[src/rtl/alert_cond.sv]
// alert_cond: condition generator feeding the piezo driver.
// Each of the battery and wheel-speed sample streams is block-averaged over
// 2^AVG_LOG2 samples. The averages then pass through a hysteresis and
// persistence qualifier, giving glitch-free batt_low and too_fast levels.
// en_steer is en_steer_in delayed by one register stage.
// Optional feature: define STICKY_BATT_LOW_EN to make batt_low latch until rst.

// One averaging + qualification channel. LOW_SENSE selects the threshold
// direction: 1 = set below SET_TH / clear at or above CLR_TH,
// 0 = set above SET_TH / clear at or below CLR_TH.
module alert_chan #(
   parameter int unsigned AVG_LOG2  = 2,
   parameter logic [11:0] SET_TH    = 12'h000,
   parameter logic [11:0] CLR_TH    = 12'h000,
   parameter bit          LOW_SENSE = 1'b1,
   parameter bit          STICKY    = 1'b0,
   parameter int unsigned PERSIST   = 3
) (
   input  logic        clk,
   input  logic        rst,
   input  logic        vld,
   input  logic [11:0] sample,
   output logic        flag
);

   localparam int unsigned         ACC_W     = 12 + AVG_LOG2;
   localparam logic [AVG_LOG2-1:0] LAST_IDX  = '1;
   localparam logic [3:0]          PERSIST_C = 4'(PERSIST);

   localparam logic [0:0] ST_CLR = 1'b0;
   localparam logic [0:0] ST_SET = 1'b1;

   logic [AVG_LOG2-1:0] idx;
   logic [ACC_W-1:0]    acc;
   logic [ACC_W-1:0]    sum;
   logic [11:0]         avg;
   logic                avg_vld;
   logic [0:0]          state;
   logic [3:0]          pc;
   logic                qual;

   // The accumulator is wide enough for a full window, so this sum never wraps.
   assign sum = acc + ACC_W'(sample);

   // Accumulate samples; on the last index register the truncated average.
   always_ff @(posedge clk) begin
      // NOTE: state is updated with non-blocking assignments so every register
      // samples the pre-edge values, independent of statement order.
      if (rst) begin
         idx     <= '0;
         acc     <= '0;
         avg     <= '0;
         avg_vld <= 1'b0;
      end else begin
         avg_vld <= 1'b0;
         if (vld) begin
            if (idx == LAST_IDX) begin
               // Dropping the low AVG_LOG2 bits is the truncating divide.
               avg     <= sum[AVG_LOG2 +: 12];
               avg_vld <= 1'b1;
               acc     <= '0;
               idx     <= '0;
            end else begin
               acc <= sum;
               idx <= idx + 1'b1;
            end
         end
      end
   end

   // Decide whether the current average argues for leaving the current state.
   always_comb begin
      // NOTE: the default assignment up front keeps this block purely
      // combinational; without it some paths would infer a latch.
      qual = 1'b0;
      if (state == ST_CLR) begin
         qual = LOW_SENSE ? (avg < SET_TH) : (avg > SET_TH);
      end else if (!STICKY) begin
         qual = LOW_SENSE ? (avg >= CLR_TH) : (avg <= CLR_TH);
      end
   end

   // Persistence counter and flag state; only averages move the counter.
   // An average in the hysteresis band is non-qualifying and restarts the count.
   always_ff @(posedge clk) begin
      if (rst) begin
         state <= ST_CLR;
         pc    <= '0;
      end else if (avg_vld) begin
         if (!qual) begin
            pc <= '0;
         end else if (pc + 4'd1 == PERSIST_C) begin
            state <= ~state;
            pc    <= '0;
         end else begin
            pc <= pc + 4'd1;
         end
      end
   end

   assign flag = (state == ST_SET);

endmodule

module alert_cond #(
   parameter int unsigned AVG_LOG2   = 2,
   parameter logic [11:0] BATT_LO_TH = 12'hA98,
   parameter logic [11:0] BATT_HYST  = 12'h040,
   parameter logic [11:0] SPD_HI_TH  = 12'h600,
   parameter logic [11:0] SPD_HYST   = 12'h080,
   parameter int unsigned PERSIST    = 3
) (
   input  logic        clk,
   input  logic        rst,
   input  logic        batt_vld,
   input  logic [11:0] batt,
   input  logic        spd_vld,
   input  logic [11:0] spd,
   input  logic        en_steer_in,
   output logic        batt_low,
   output logic        too_fast,
   output logic        en_steer
);

   // Release thresholds are computed at 13 bits and saturated into 12 bits.
   localparam logic [12:0] BATT_CLR_SUM = {1'b0, BATT_LO_TH} + {1'b0, BATT_HYST};
   localparam logic [11:0] BATT_CLR_TH  = BATT_CLR_SUM[12] ? 12'hFFF : BATT_CLR_SUM[11:0];
   localparam logic [11:0] SPD_CLR_TH   = (SPD_HYST > SPD_HI_TH) ? 12'h000
                                                                : (SPD_HI_TH - SPD_HYST);

`ifdef STICKY_BATT_LOW_EN
   localparam bit BATT_STICKY = 1'b1;
`else
   localparam bit BATT_STICKY = 1'b0;
`endif

   alert_chan #(
      .AVG_LOG2  (AVG_LOG2),
      .SET_TH    (BATT_LO_TH),
      .CLR_TH    (BATT_CLR_TH),
      .LOW_SENSE (1'b1),
      .STICKY    (BATT_STICKY),
      .PERSIST   (PERSIST)
   ) u_batt (
      .clk    (clk),
      .rst    (rst),
      .vld    (batt_vld),
      .sample (batt),
      .flag   (batt_low)
   );

   alert_chan #(
      .AVG_LOG2  (AVG_LOG2),
      .SET_TH    (SPD_HI_TH),
      .CLR_TH    (SPD_CLR_TH),
      .LOW_SENSE (1'b0),
      .STICKY    (1'b0),
      .PERSIST   (PERSIST)
   ) u_spd (
      .clk    (clk),
      .rst    (rst),
      .vld    (spd_vld),
      .sample (spd),
      .flag   (too_fast)
   );

   // Pass the steering enable through one register stage.
   always_ff @(posedge clk) begin
      if (rst) en_steer <= 1'b0;
      else     en_steer <= en_steer_in;
   end

endmodule

[config.mk]
export PLATFORM = asap7
export DESIGN_NAME = alert_cond
export DESIGN_NICKNAME = d
export VERILOG_FILES = /design/src/rtl/alert_cond.sv
export SDC_FILE = /design/constraint.sdc
export NUM_CORES = 1
export LEC_CHECK = 0
export ABC_CLOCK_PERIOD_IN_PS = 440
export BUFFER_PORTS_ARGS = -buffer_cell BUFx2_ASAP7_75t_R
export CELL_PAD_IN_SITES_DETAIL_PLACEMENT = 1
export CELL_PAD_IN_SITES_GLOBAL_PLACEMENT = 1
export CORE_MARGIN = 1.5
export CORE_UTILIZATION = 49
export CORNER = TC
export DETAILED_ROUTE_END_ITERATION = 7
export PLACE_DENSITY_LB_ADDON = 0.1
export SETUP_SLACK_MARGIN = 10.0
export SYNTH_ARGS = -nofsm -noshare
export SYNTH_HDL_FRONTEND = slang
export SYNTH_SLANG_ARGS = --single-unit
export TNS_END_PERCENT = 1
[constraint.sdc]
# times in ps, capacitances in fF
create_clock -name clk -period 440 [get_ports clk]
set_input_delay 88 -clock clk [delete_from_list [all_inputs] [get_ports clk]]
set_output_delay 88 -clock clk [all_outputs]
set_load 1 [all_outputs]
Yosys cells after proc, flatten, opt, wreduce, memory -nomap -nowiden
Index checks and enable logic that the tools add are counted.
Widths: inputs -> output; s select.
{"block": "totals", "regBits": 69, "inputBits": 29}
{"block": "classes", "add_sub_neg": 6, "order_cmp": 4, "n_eq_ne": 4, "muxes": 12, "n_bitwise": 4, "reduce_logical": 6}
{"cell": "$add 14x12->14", "n": 2}
{"cell": "$mux 14", "n": 2}
{"cell": "$mux 4", "n": 4}
{"cell": "$ge 12x12->1 const B", "n": 1}
{"cell": "$gt 12x11->1 const B", "n": 1}
{"cell": "$le 12x11->1 const B", "n": 1}
{"cell": "$lt 12x12->1 const B", "n": 1}
{"cell": "$add 4x1->4 const B", "n": 2}
{"cell": "$eq 4x2->1 const B", "n": 2}
{"cell": "$reduce_and 3->1", "n": 2}
{"cell": "$add 2x1->2 const B", "n": 2}
{"cell": "$eq 2x2->1 const B", "n": 2}
{"cell": "$mux 1", "n": 4}
{"cell": "$mux 2", "n": 2}
{"cell": "$not 1->1", "n": 4}
{"cell": "$reduce_and 2->1", "n": 2}
{"cell": "$reduce_or 2->1", "n": 2}

Longest topological paths before layout
Gate-level depths: netlist of the first run.
{"block": "depth", "word_depth": 4, "depth_mapped": 10, "depth_no_buf": 10}

Hierarchy
A second synthesis of the first run with hierarchy kept.
{"block": "unflattened", "cells_unflattened": 467, "hier_area_um2": 62.461}
{"module": "alert_chan (u_spd)", "n_inst": 1, "cells_per_inst": 231, "area_per_inst_um2": 31.464, "seq_area_each_um2": 9.914}
{"module": "alert_chan (u_batt)", "n_inst": 1, "cells_per_inst": 232, "area_per_inst_um2": 30.458, "seq_area_each_um2": 9.040}
{"module": "alert_cond", "n_inst": 1, "cells_per_inst": 4, "area_per_inst_um2": 0.539, "seq_area_each_um2": 0.292}

Worst setup path after synthesis of the first run
No wires, ideal clock.
{"block": "synth_timing", "kind": "in2reg", "from": "input spd[0]", "to": "register u_spd.acc[12]", "setup_ps": 21.4, "t_arrival_ps": 350.1, "required_ps": 418.6, "path_slack_ps": 68.5, "stages": 9, "cell_sequence": "AND2x2 -> FAx1 -> INVx1 -> OA211x2 -> OA31x2 -> AO21x2 -> AO221x1 -> OR4x1 -> NAND3x1"}
{"block": "synth_via", "elab_chain_len": 2}
{"element": "from (decl)", "line": "118", "source": "input logic [11:0] spd,"}
{"element": "$add 14x12->14", "line": "43", "source": "assign sum = acc + ACC_W'(sample);"}
{"element": "$mux 14", "line": "57", "source": "if (idx == LAST_IDX) begin"}
{"element": "to (signal assigned)", "line": "64", "source": "acc <= sum;"}
{"element": "to (decl)", "line": "34", "source": "logic [ACC_W-1:0] acc;"}
Every way passes these cells.
A chain may end at the register's enable or synchronous reset.

Worst setup path in the final report of the first run
{"block": "layout_timing", "from": "register u_spd.acc[0]", "to": "register u_spd.acc[12]"}
{"block": "layout_via", "elab_chain_len": 2}
{"element": "$add 14x12->14", "line": "43"}
{"element": "$mux 14", "line": "57"}
Every way passes these cells.

==> results of run 1 <==
-- Yosys cell counts --
cell,number
DFFHQNx1,66
INVx1,53
AND2x2,45
OR3x1,32
XNOR2x2,29
OAI22x1,28
AO21x1,25
NOR2x1,21
XOR2x2,16
NAND2x1,15
AND3x1,14
BUFx2,12
OA21x2,12
AND4x1,11
AOI21x1,10
OR2x2,10
OA211x2,8
OAI21x1,8
AO22x1,7
MAJx2,6
NAND3x1,6
XNOR2x1,6
AO32x1,5
AOI22x1,5
NOR3x1,5
AO221x1,4
OA31x2,4
OR4x1,4
AO21x2,3
AO31x2,3
AND4x2,2
AO211x2,2
AOI211x1,2
AOI221x1,2
BUFx3,2
FAx1,2
OR2x4,2
AO222x2,1
INVx2,1
INVx3,1
OR5x1,1
-- layout make-up --
class	count	area, um2	area share [%]
multi-input cells	356	41.9	59.7
repair buffers	34	2.52	3.59
clock buffers	15	1.57	2.24
inverters	55	2.45	3.49
flip-flops and latches	66	19.2	27.4
clock inverters	1	0.0729	0.104
well taps	84	2.45	3.49
-- worst max-delay path, cell delays in order (launching register included) --
cell      delay, ps
DFFHQNx1         52
INVx1            16
AND2x2           26
FAx1             36
INVx1            14
OA211x2          44
OA31x2           29
AO21x2           32
AO221x1          40
OR4x1            44
NAND3x1          18
-- through the flow --
step / area (um2) / power (W) / hold WS [ps]
after floorplan: 64.7 / 0.000355 / 49.6
after global placement: 68.6 / 0.000374 / 51.4
after detailed placement: 68.6 / 0.000376 / 51.8
after CTS: 70.3 / 0.000495 / 41.7
after global routing: 70.3 / 0.000509 / 39.1
final: 70.3 / 0.000492 / 43.8
-- sequential cells by signal (all words and copies together) (netlist names), 2 cells and up --
name	flops
u_batt.acc	14
u_spd.acc	14
u_spd.avg	12
u_batt.avg	9
u_batt.pc	4
u_spd.pc	4
u_batt.idx	2
u_spd.idx	2
-- power groups by stage --
stage / sequential, W / clock [W] / combinational [W]
2_1_floorplan: 0.000210 / 0 / 0.000144
3_3_place_gp: 0.000212 / 0 / 0.000162
3_5_place_dp: 0.000212 / 0 / 0.000164
4_1_cts: 0.000205 / 0.000126 / 0.000165
5_1_grt: 0.000205 / 0.000131 / 0.000172
6_report: 0.000205 / 0.000123 / 0.000164
-- cells in the final DEF (no fill, tap or decap), drive strengths merged, types with 6 or more instances in the layout --
master / instances
OA211: 8
OR2: 12
XNOR2: 35
INV: 56
BUF: 49
AND4: 13
NOR2: 21
MAJ: 6
NAND2: 15
NAND3: 6
AND3: 14
AND2: 45
OAI21: 8
AOI21: 10
AO22: 7
OR3: 32
DFFHQN: 66
OAI22: 28
OA21: 12
AO21: 28
XOR2: 16
-- routing by layer --
| metal | global-route usage [%] | routed length, um |
|---|---|---|
| M7 | 0 | 0 |
| M6 | 0 | 0 |
| M5 | 1.93 | 32 |
| M4 | 2.37 | 64 |
| M3 | 14.7 | 606 |
| M2 | 16.0 | 505 |
-- final timing paths --
path | startpoint | cells past startpoint | slack (ps) | endpoint
hold reg to reg | u_spd.avg[3] | 1 | 51 | u_spd.avg[3]
hold / removal | en_steer_in | 2 | 44 | en_steer
setup reg to reg | u_spd.acc[0] | 10 | 74 | u_spd.acc[12]
setup / recovery | u_spd.acc[0] | 10 | 74 | u_spd.acc[12]
-- kinds of logic after synthesis --
group | after synthesis | share of synthesized area (%)
and+or+nand+nor | 168 | 24.5
buffers and inverters | 69 | 5.41
AOI/OAI and AO/OA | 129 | 25.7
xor gates and xnor gates | 51 | 12.8
DFF | 66 | 29.7
adders and majority gates | 8 | 1.85
==> impl_metrics.env, run 1 <==
export IMPL_yosys_warnings=1
export IMPL_grt_usage_pct=7.22
export IMPL_cts_setup_buffers=0
export IMPL_dp_hpwl_um=945
export IMPL_drtPass1Iterations=4
export IMPL_post_route_util_pct=54.1
export IMPL_finClkSkew_ps=3.53
export IMPL_drc=0
export IMPL_critPathRequiredTime_ps=489
export IMPL_num_vias=4359
export IMPL_drt_vias_per_instance=7.13
export IMPL_io_pins=32
export IMPL_core_um2=130
export IMPL_gp_congestion=0.513
export IMPL_die_area_um2=210
export IMPL_synth_area_leaders="DFFHQNx1, XNOR2x2, OAI22x1"
export IMPL_htreeDepth=3
export IMPL_overflow=0
export IMPL_hold_buffers=0
export IMPL_period_needed_ps=366
export IMPL_fmax_mhz=2730
export IMPL_vdd_drop_max_v=0.00174
export IMPL_num_rows=42
export IMPL_cts_sinks=66
export IMPL_ys_ff_latch=66
export IMPL_pwr_share_comb_pct=33.3
export IMPL_dieWidth_um=14.5
export IMPL_fin_setup_tns_ps=0
export IMPL_io_buffers=31
export IMPL_sequentialPowerShare_pct=41.6
export IMPL_drv_cap=0
export IMPL_grt_max_degree=27
export IMPL_p_sw_w=0.000156
export IMPL_dp_cells=595
export IMPL_synth_top_area_share_pct=29.7
export IMPL_stdcell_count=611
export IMPL_ant_nets=0
export IMPL_preCtsSetupSlack_ps=30.9
export IMPL_wl_per_cell_um=1.98
export IMPL_cp_arrival_ps=415
export IMPL_diodes=0
export IMPL_clk_path_buf_depth=2
export IMPL_crit_path_max_fanout=4
export IMPL_numCtsBuffers=9
export IMPL_netlist_area_um2=64.7
export IMPL_critPathLaunchType="flop"
export IMPL_switching_share_pct=31.7
export IMPL_hold_viol=0
export IMPL_area_growth_pct=8.61
export IMPL_die_y_um=14.5
export IMPL_start_util_pct=49.8
export IMPL_setup_violations=0
export IMPL_postSynthCellCount=491
export IMPL_drt_total_wl_mm=1.21
export IMPL_yosysTopAreaCell="DFFHQNx1"
export IMPL_p_leak_nw=59.3
export IMPL_drv_slew=0
export IMPL_status="finished clean"
export IMPL_synth_cell_types=41
export IMPL_cts_resized=0
export IMPL_post_route_period_util_pct=83.1
export IMPL_syn_nets=522
export IMPL_grt_pass1_wl_mm=2.00
export IMPL_ys_seq_area_share_pct=29.7
export IMPL_p_per_area_nw_per_um2=7000
export IMPL_worst_pin_slew_ps=171
export IMPL_cts_tree="done"
export IMPL_first_iter_violations=81
export IMPL_fillCellCount=893
export IMPL_clock_latency_ps=62
export IMPL_clk_pin_slew_worst_paths_ps=21
export IMPL_grt_pass1_vias=4309
export IMPL_relSlewSlack_pct=46.6
export IMPL_root_buffer="BUFx4"
export IMPL_synth_area_per_cell_um2=0.132
export IMPL_crit_type="reg2reg"
export IMPL_internal_power_w=0.000336
export IMPL_rsz0062_at_grt="false"
export IMPL_end_kind="flop"
export IMPL_nNetsFinal=553
export IMPL_layout_setup_ws_ps=74.3
export IMPL_worstHoldPathType="in2reg"
export IMPL_drive_gt1_share_pct=37.0
export IMPL_clkPwrFrac_pct=25.1
Power figures use the tool's default switching activity.
==> run 2, diff against run 1 <==
ABC_AREA = 1   (was not set)
ABC_CLOCK_PERIOD_IN_PS = 330   (was 440)
CORE_UTILIZATION = 44   (was 49)
clock period = 330 ps   (was 440 ps; I/O delays follow)
==> impl_metrics.env, run 2 <==
export IMPL_yosys_warnings=1
export IMPL_gp_congestion=0.546
export IMPL_period_needed_ps=298
export IMPL_io_pins=32
export IMPL_m3_length_um=674
export IMPL_postSynthCellCount=624
export IMPL_crit_cells=9
export IMPL_grt_usage_pct=7.19
export IMPL_cp_num_buf_inv=1
export IMPL_synth_top_area_share_pct=26.2
export IMPL_ys_ff_latch=66
export IMPL_worst_pin_slew_ps=129
export IMPL_drive_gt1_share_pct=22.1
export IMPL_ys_seq_area_share_pct=26.2
export IMPL_r2r_cells=9
export IMPL_fmax_mhz=3360
export IMPL_yosysTopAreaCell="DFFHQNx1"
export IMPL_die_area_um2=254
export IMPL_grt_max_degree=21
export IMPL_grt_pass1_wl_mm=2.32
export IMPL_holdPathStages=2
export IMPL_synthArstFlopShare_pct=0
export IMPL_crit_chain="INVx1 > FAx1 > NOR2x1 > OAI21x1 > OAI21x1 > XOR2x2 > NOR2x1 > NAND2x1 > AOI21x1"
export IMPL_final_common_cell="INVx1"
export IMPL_io_buffers=31
export IMPL_path_delay_family="flip-flops"
export IMPL_critPathRequiredTime_ps=388
export IMPL_worstHoldPathType="in2reg"
export IMPL_setup_violations=0
export IMPL_dp_hpwl_mm=1.18
export IMPL_wl_per_cell_um=1.85
export IMPL_m4_length_um=57
export IMPL_drv_cap=0
export IMPL_relSlewSlack_pct=59.7
export IMPL_netlist_area_um2=73.5
export IMPL_p_per_area_nw_per_um2=8430
export IMPL_clock_latency_ps=63
export IMPL_num_rows=47
export IMPL_hp_start="en_steer_in"
export IMPL_root_buffer="BUFx4"
export IMPL_grt_pass1_vias=4934
export IMPL_critPathSlowestCell="DFFHQNx1"
export IMPL_drt_total_wl_mm=1.40
export IMPL_crit_start="u_spd.acc[1]"
export IMPL_first_iter_violations=70
export IMPL_wl_m2_um=635
export IMPL_numCtsBuffers=9
export IMPL_synth_most_common_cell="INVx1"
export IMPL_r2r_end="u_spd.acc[8]"
export IMPL_hold_viol=0
export IMPL_synthFlopType="DFFHQNx1"
export IMPL_fin_setup_tns_ps=0
export IMPL_ant_nets=0
export IMPL_vdd_drop_max_v=0.00217
export IMPL_post_route_period_util_pct=90.3
export IMPL_p_leak_nw=64.8
export IMPL_start_util_pct=44.9
export IMPL_synth_area_per_cell_um2=0.118
export IMPL_cts_resized=0
export IMPL_overflow=0
export IMPL_rsz0062_at_grt="false"
export IMPL_reg2reg_from="u_spd.acc[1]"
export IMPL_critPathLaunchType="flop"
export IMPL_cts_setup_buffers=0
export IMPL_hold_buffers=0
export IMPL_postLayoutCellArea_um2=79.7
export IMPL_die_y_um=15.9
export IMPL_cts_sinks=66
export IMPL_crit_type="reg2reg"
export IMPL_drv_slew=0
export IMPL_crit_path_max_fanout=4
export IMPL_drt_vias_per_instance=6.41
export IMPL_drtPass1Iterations=2
export IMPL_placed_cell_area_um2=78.1
export IMPL_synth_area_leaders="DFFHQNx1, AOI21x1, NAND2x1"
export IMPL_clk_path_buf_depth=2
export IMPL_layout_setup_ws_ps=32.0
export IMPL_post_route_util_pct=48.7
export IMPL_layout_common_cells="INVx1, NAND2x1, NOR2x1"
export IMPL_reg_top3="u_batt.acc: 14 flops, u_spd.acc: 14 flops, u_spd.avg: 12 flops"
export IMPL_core_um2=164
export IMPL_area_growth_pct=8.41
export IMPL_dieWidth_um=15.9
export IMPL_drc=0
export IMPL_yosys_top_cells_count="INVx1, NAND2x1, NOR2x1"
export IMPL_end_kind="flop"
export IMPL_clk_pin_slew_worst_paths_ps=21
export IMPL_finClkSkew_ps=4.24
export IMPL_cts_tree="done"
export IMPL_diodes=0
export IMPL_syn_nets=655
export IMPL_setup_worst_path_end="u_spd.acc[8]"
export IMPL_synth_cell_types=32
export IMPL_status="finished clean"
export IMPL_htreeDepth=3
export IMPL_rrSetupSlack_ps=32
export IMPL_nNetsFinal=691
export IMPL_preCtsSetupSlack_ps=4.38
export IMPL_top_layer_used="M5"
export IMPL_cpPeakStageDelay_ps=71
export IMPL_cp_arrival_ps=356
export IMPL_num_vias=4862
[run 2: cell types whose count changed in the layout (fill, tap and decap cells not counted), moves of 16 or more]
cell | before | now
NAND2x1 | 15 | 79
XOR2x2 | 16 | 32
AND2x2 | 45 | 25
XNOR2x2 | 29 | 12
AOI21x1 | 10 | 65
INVx1 | 53 | 105
OAI21x1 | 8 | 55
NOR2x1 | 21 | 76
OR3x1 | 32 | 7
OAI22x1 | 28 | 3
[run 2: logic make-up after synthesis]
kind of cell,after synthesis,synth area share [%]
compound gates,168,26.4
flops,66,26.2
simple gates,224,29.1
buf+inv,118,7.65
fa+ha+maj,2,0.555
xor+xnor,46,10.1
[run 2: cell type report]
class / count / area, um2
Multi-Input combinational cell: 440 / 48.7
Sequential cell: 66 / 19.2
Inverter: 106 / 4.67
Clock buffer: 14 / 1.55
Clock inverter: 1 / 0.0729
Tap cell: 94 / 2.74
Fill cell: 1160 / 84.1
Timing Repair Buffer: 37 / 2.78
[run 2: metal layers]
metal / vias up / GRT usage, %
M6: 0 / 0
M2: 2687 / 16.8
M3: 112 / 14.4
M4: 23 / 1.82
M7: - / 0
M5: 0 / 1.82
M1: 2040 / -
[run 2: power breakdown]
| part | internal, W | switching [W] |
|---|---|---|
| logic | 0.0000945 | 0.000140 |
| clock network | 0.0000822 | 0.0000858 |
| registers | 0.000255 | 0.0000147 |
| total | 0.000432 | 0.000240 |
[run 2: stage by stage]
stage | instances | hold slack, ps | power, W
3_5_place_dp | 743 | 53.3 | 0.000515
5_1_grt | 758 | 16.6 | 0.000697
3_3_place_gp | 743 | 53.7 | 0.000512
2_1_floorplan | 624 | 51.2 | 0.000482
4_1_cts | 758 | 19.1 | 0.000677
6_report | 758 | 21.6 | 0.000672
[run 2: worst min path at each step]
stage | end
after floorplan | u_spd.avg[6]
after global placement | u_spd.avg[9]
after detailed placement | u_spd.avg[6]
after CTS | en_steer
after global routing | en_steer
final | en_steer
==> run 3, diff against run 2 <==
MAX_ROUTING_LAYER = M5   (was not set)
PLACE_DENSITY_LB_ADDON = 0.3   (was 0.1)
==> impl_metrics.env, run 3 (same netlist as run 2, synthesis figures left out) <==
export IMPL_cts_sinks=66
export IMPL_io_buffers=31
export IMPL_reg_top3="u_batt.acc: 14 flops, u_spd.acc: 14 flops, u_spd.avg: 12 flops"
export IMPL_cpPeakStageDelay_ps=70
export IMPL_r2r_end="u_batt.acc[8]"
export IMPL_drtPass1Iterations=3
export IMPL_setup_violations=0
export IMPL_io_pins=32
export IMPL_rsz0062_at_grt="false"
export IMPL_cts_setup_buffers=0
export IMPL_critPathRequiredTime_ps=381
export IMPL_vdd_drop_max_v=0.00309
export IMPL_period_needed_ps=294
export IMPL_post_route_util_pct=49.3
export IMPL_root_buffer="BUFx4"
export IMPL_fmax_mhz=3410
export IMPL_grt_max_degree=17
export IMPL_drc=0
export IMPL_setup_worst_path_end="u_batt.acc[8]"
export IMPL_cts_tree="done"
export IMPL_worst_pin_slew_ps=126
export IMPL_start_util_pct=44.9
export IMPL_core_um2=164
export IMPL_crit_path_max_fanout=4
export IMPL_grt_pass1_wl_mm=2.34
export IMPL_drv_slew=0
export IMPL_layout_common_cells="INVx1, NAND2x1, NOR2x1"
export IMPL_relSlewSlack_pct=60.6
export IMPL_hold_viol=0
export IMPL_grt_pass1_vias=5100
export IMPL_numCtsBuffers=9
export IMPL_reg2reg_from="u_batt.acc[1]"
export IMPL_diodes=0
export IMPL_p_leak_nw=66.6
export IMPL_hold_buffers=0
export IMPL_die_area_um2=254
export IMPL_clock_latency_ps=65
export IMPL_rrSetupSlack_ps=36
export IMPL_drv_cap=0
export IMPL_critPathSlowestCell="DFFHQNx1"
export IMPL_num_vias=4965
export IMPL_gp_congestion=0.558
export IMPL_area_growth_pct=9.84
export IMPL_dp_hpwl_mm=1.18
export IMPL_first_iter_violations=73
export IMPL_m4_length_um=61
export IMPL_num_rows=47
export IMPL_critPathLaunchType="flop"
export IMPL_cp_arrival_ps=345
export IMPL_wl_per_cell_um=1.86
export IMPL_overflow=0
export IMPL_cts_resized=0
export IMPL_crit_type="reg2reg"
export IMPL_m3_length_um=712
export IMPL_wl_m2_um=610
export IMPL_crit_chain="INVx1 > FAx1 > NOR2x1 > OAI21x1 > OA21x2 > XOR2x1 > NAND2x1 > AOI21x1"
export IMPL_final_common_cell="INVx1"
export IMPL_drive_gt1_share_pct=22.5
export IMPL_end_kind="flop"
export IMPL_htreeDepth=3
export IMPL_r2r_cells=8
export IMPL_p_per_area_nw_per_um2=9200
export IMPL_drt_total_wl_mm=1.41
export IMPL_clk_pin_slew_worst_paths_ps=22
export IMPL_crit_start="u_batt.acc[1]"
export IMPL_grt_usage_pct=9.31
export IMPL_dieWidth_um=15.9
export IMPL_status="finished clean"
export IMPL_nNetsFinal=693
export IMPL_clk_path_buf_depth=2
export IMPL_ant_nets=0
export IMPL_die_y_um=15.9
export IMPL_fin_setup_tns_ps=0
export IMPL_worstHoldPathType="in2reg"
export IMPL_finClkSkew_ps=4.55
export IMPL_drt_vias_per_instance=6.52
export IMPL_post_route_period_util_pct=89.0
## run 3: metrics by stage
stage	total power (W)	setup slack, ps	instance area [um2]	cells	hold WS [ps]
3_3_place_gp	0.000512	8.28	78.3	745	53.2
2_1_floorplan	0.000482	41.2	73.5	624	51.2
4_1_cts	0.000747	33.8	80.8	761	18.0
6_report	0.000743	36.3	80.8	761	20.3
3_5_place_dp	0.000516	3.96	78.3	745	53.9
5_1_grt	0.000765	20.1	80.8	761	16.3
## run 3: how the worst min path moves through the flow
stage / depth (start not counted) / start / end / slack, ps
2_1_floorplan: 1 / u_spd.avg[6] / u_spd.avg[6] / 51
3_3_place_gp: 1 / u_spd.avg[6] / u_spd.avg[6] / 53
3_5_place_dp: 1 / u_spd.avg[6] / u_spd.avg[6] / 54
4_1_cts: 2 / en_steer_in / en_steer / 18
5_1_grt: 2 / en_steer_in / en_steer / 16
6_report: 2 / en_steer_in / en_steer / 20
## run 3: cell type report
class | count | area, um2
clock buffers | 14 | 2.27
clock inverters | 2 | 0.219
repair buffers | 39 | 2.96
fillers | 1166 | 83.0
flip-flops and latches | 66 | 19.2
well taps | 94 | 2.74
multi-input cells | 440 | 48.7
inverters | 106 | 4.67
## run 3: where the power goes
part           total (W)  internal, W  switching (W)  leakage (nW)
registers       0.000269     0.000255      0.0000146          14.6
clock network   0.000238     0.000141      0.0000971          3.47
logic           0.000235    0.0000951       0.000140          48.5
total           0.000743     0.000491       0.000252          66.6
## run 3: routing by layer
layer / up-vias / global-route usage [%] / part of all wire (%)
M4: 24 / 2.15 / 4.3
M1: 2045 / - / -
M6: 0 / - / 0
M3: 112 / 15.1 / 50
M5: 0 / 1.38 / 2.1
M2: 2784 / 15.9 / 43
M7: - / - / 0
## run 3: worst max-delay path, delay by kind of cell, from the launching register on
family	cells	cell delay (ps)
compound gates	3	75
flops	1	70
fa+ha+maj	1	44
simple gates	2	40
buf+inv	1	26
xor+xnor	1	24
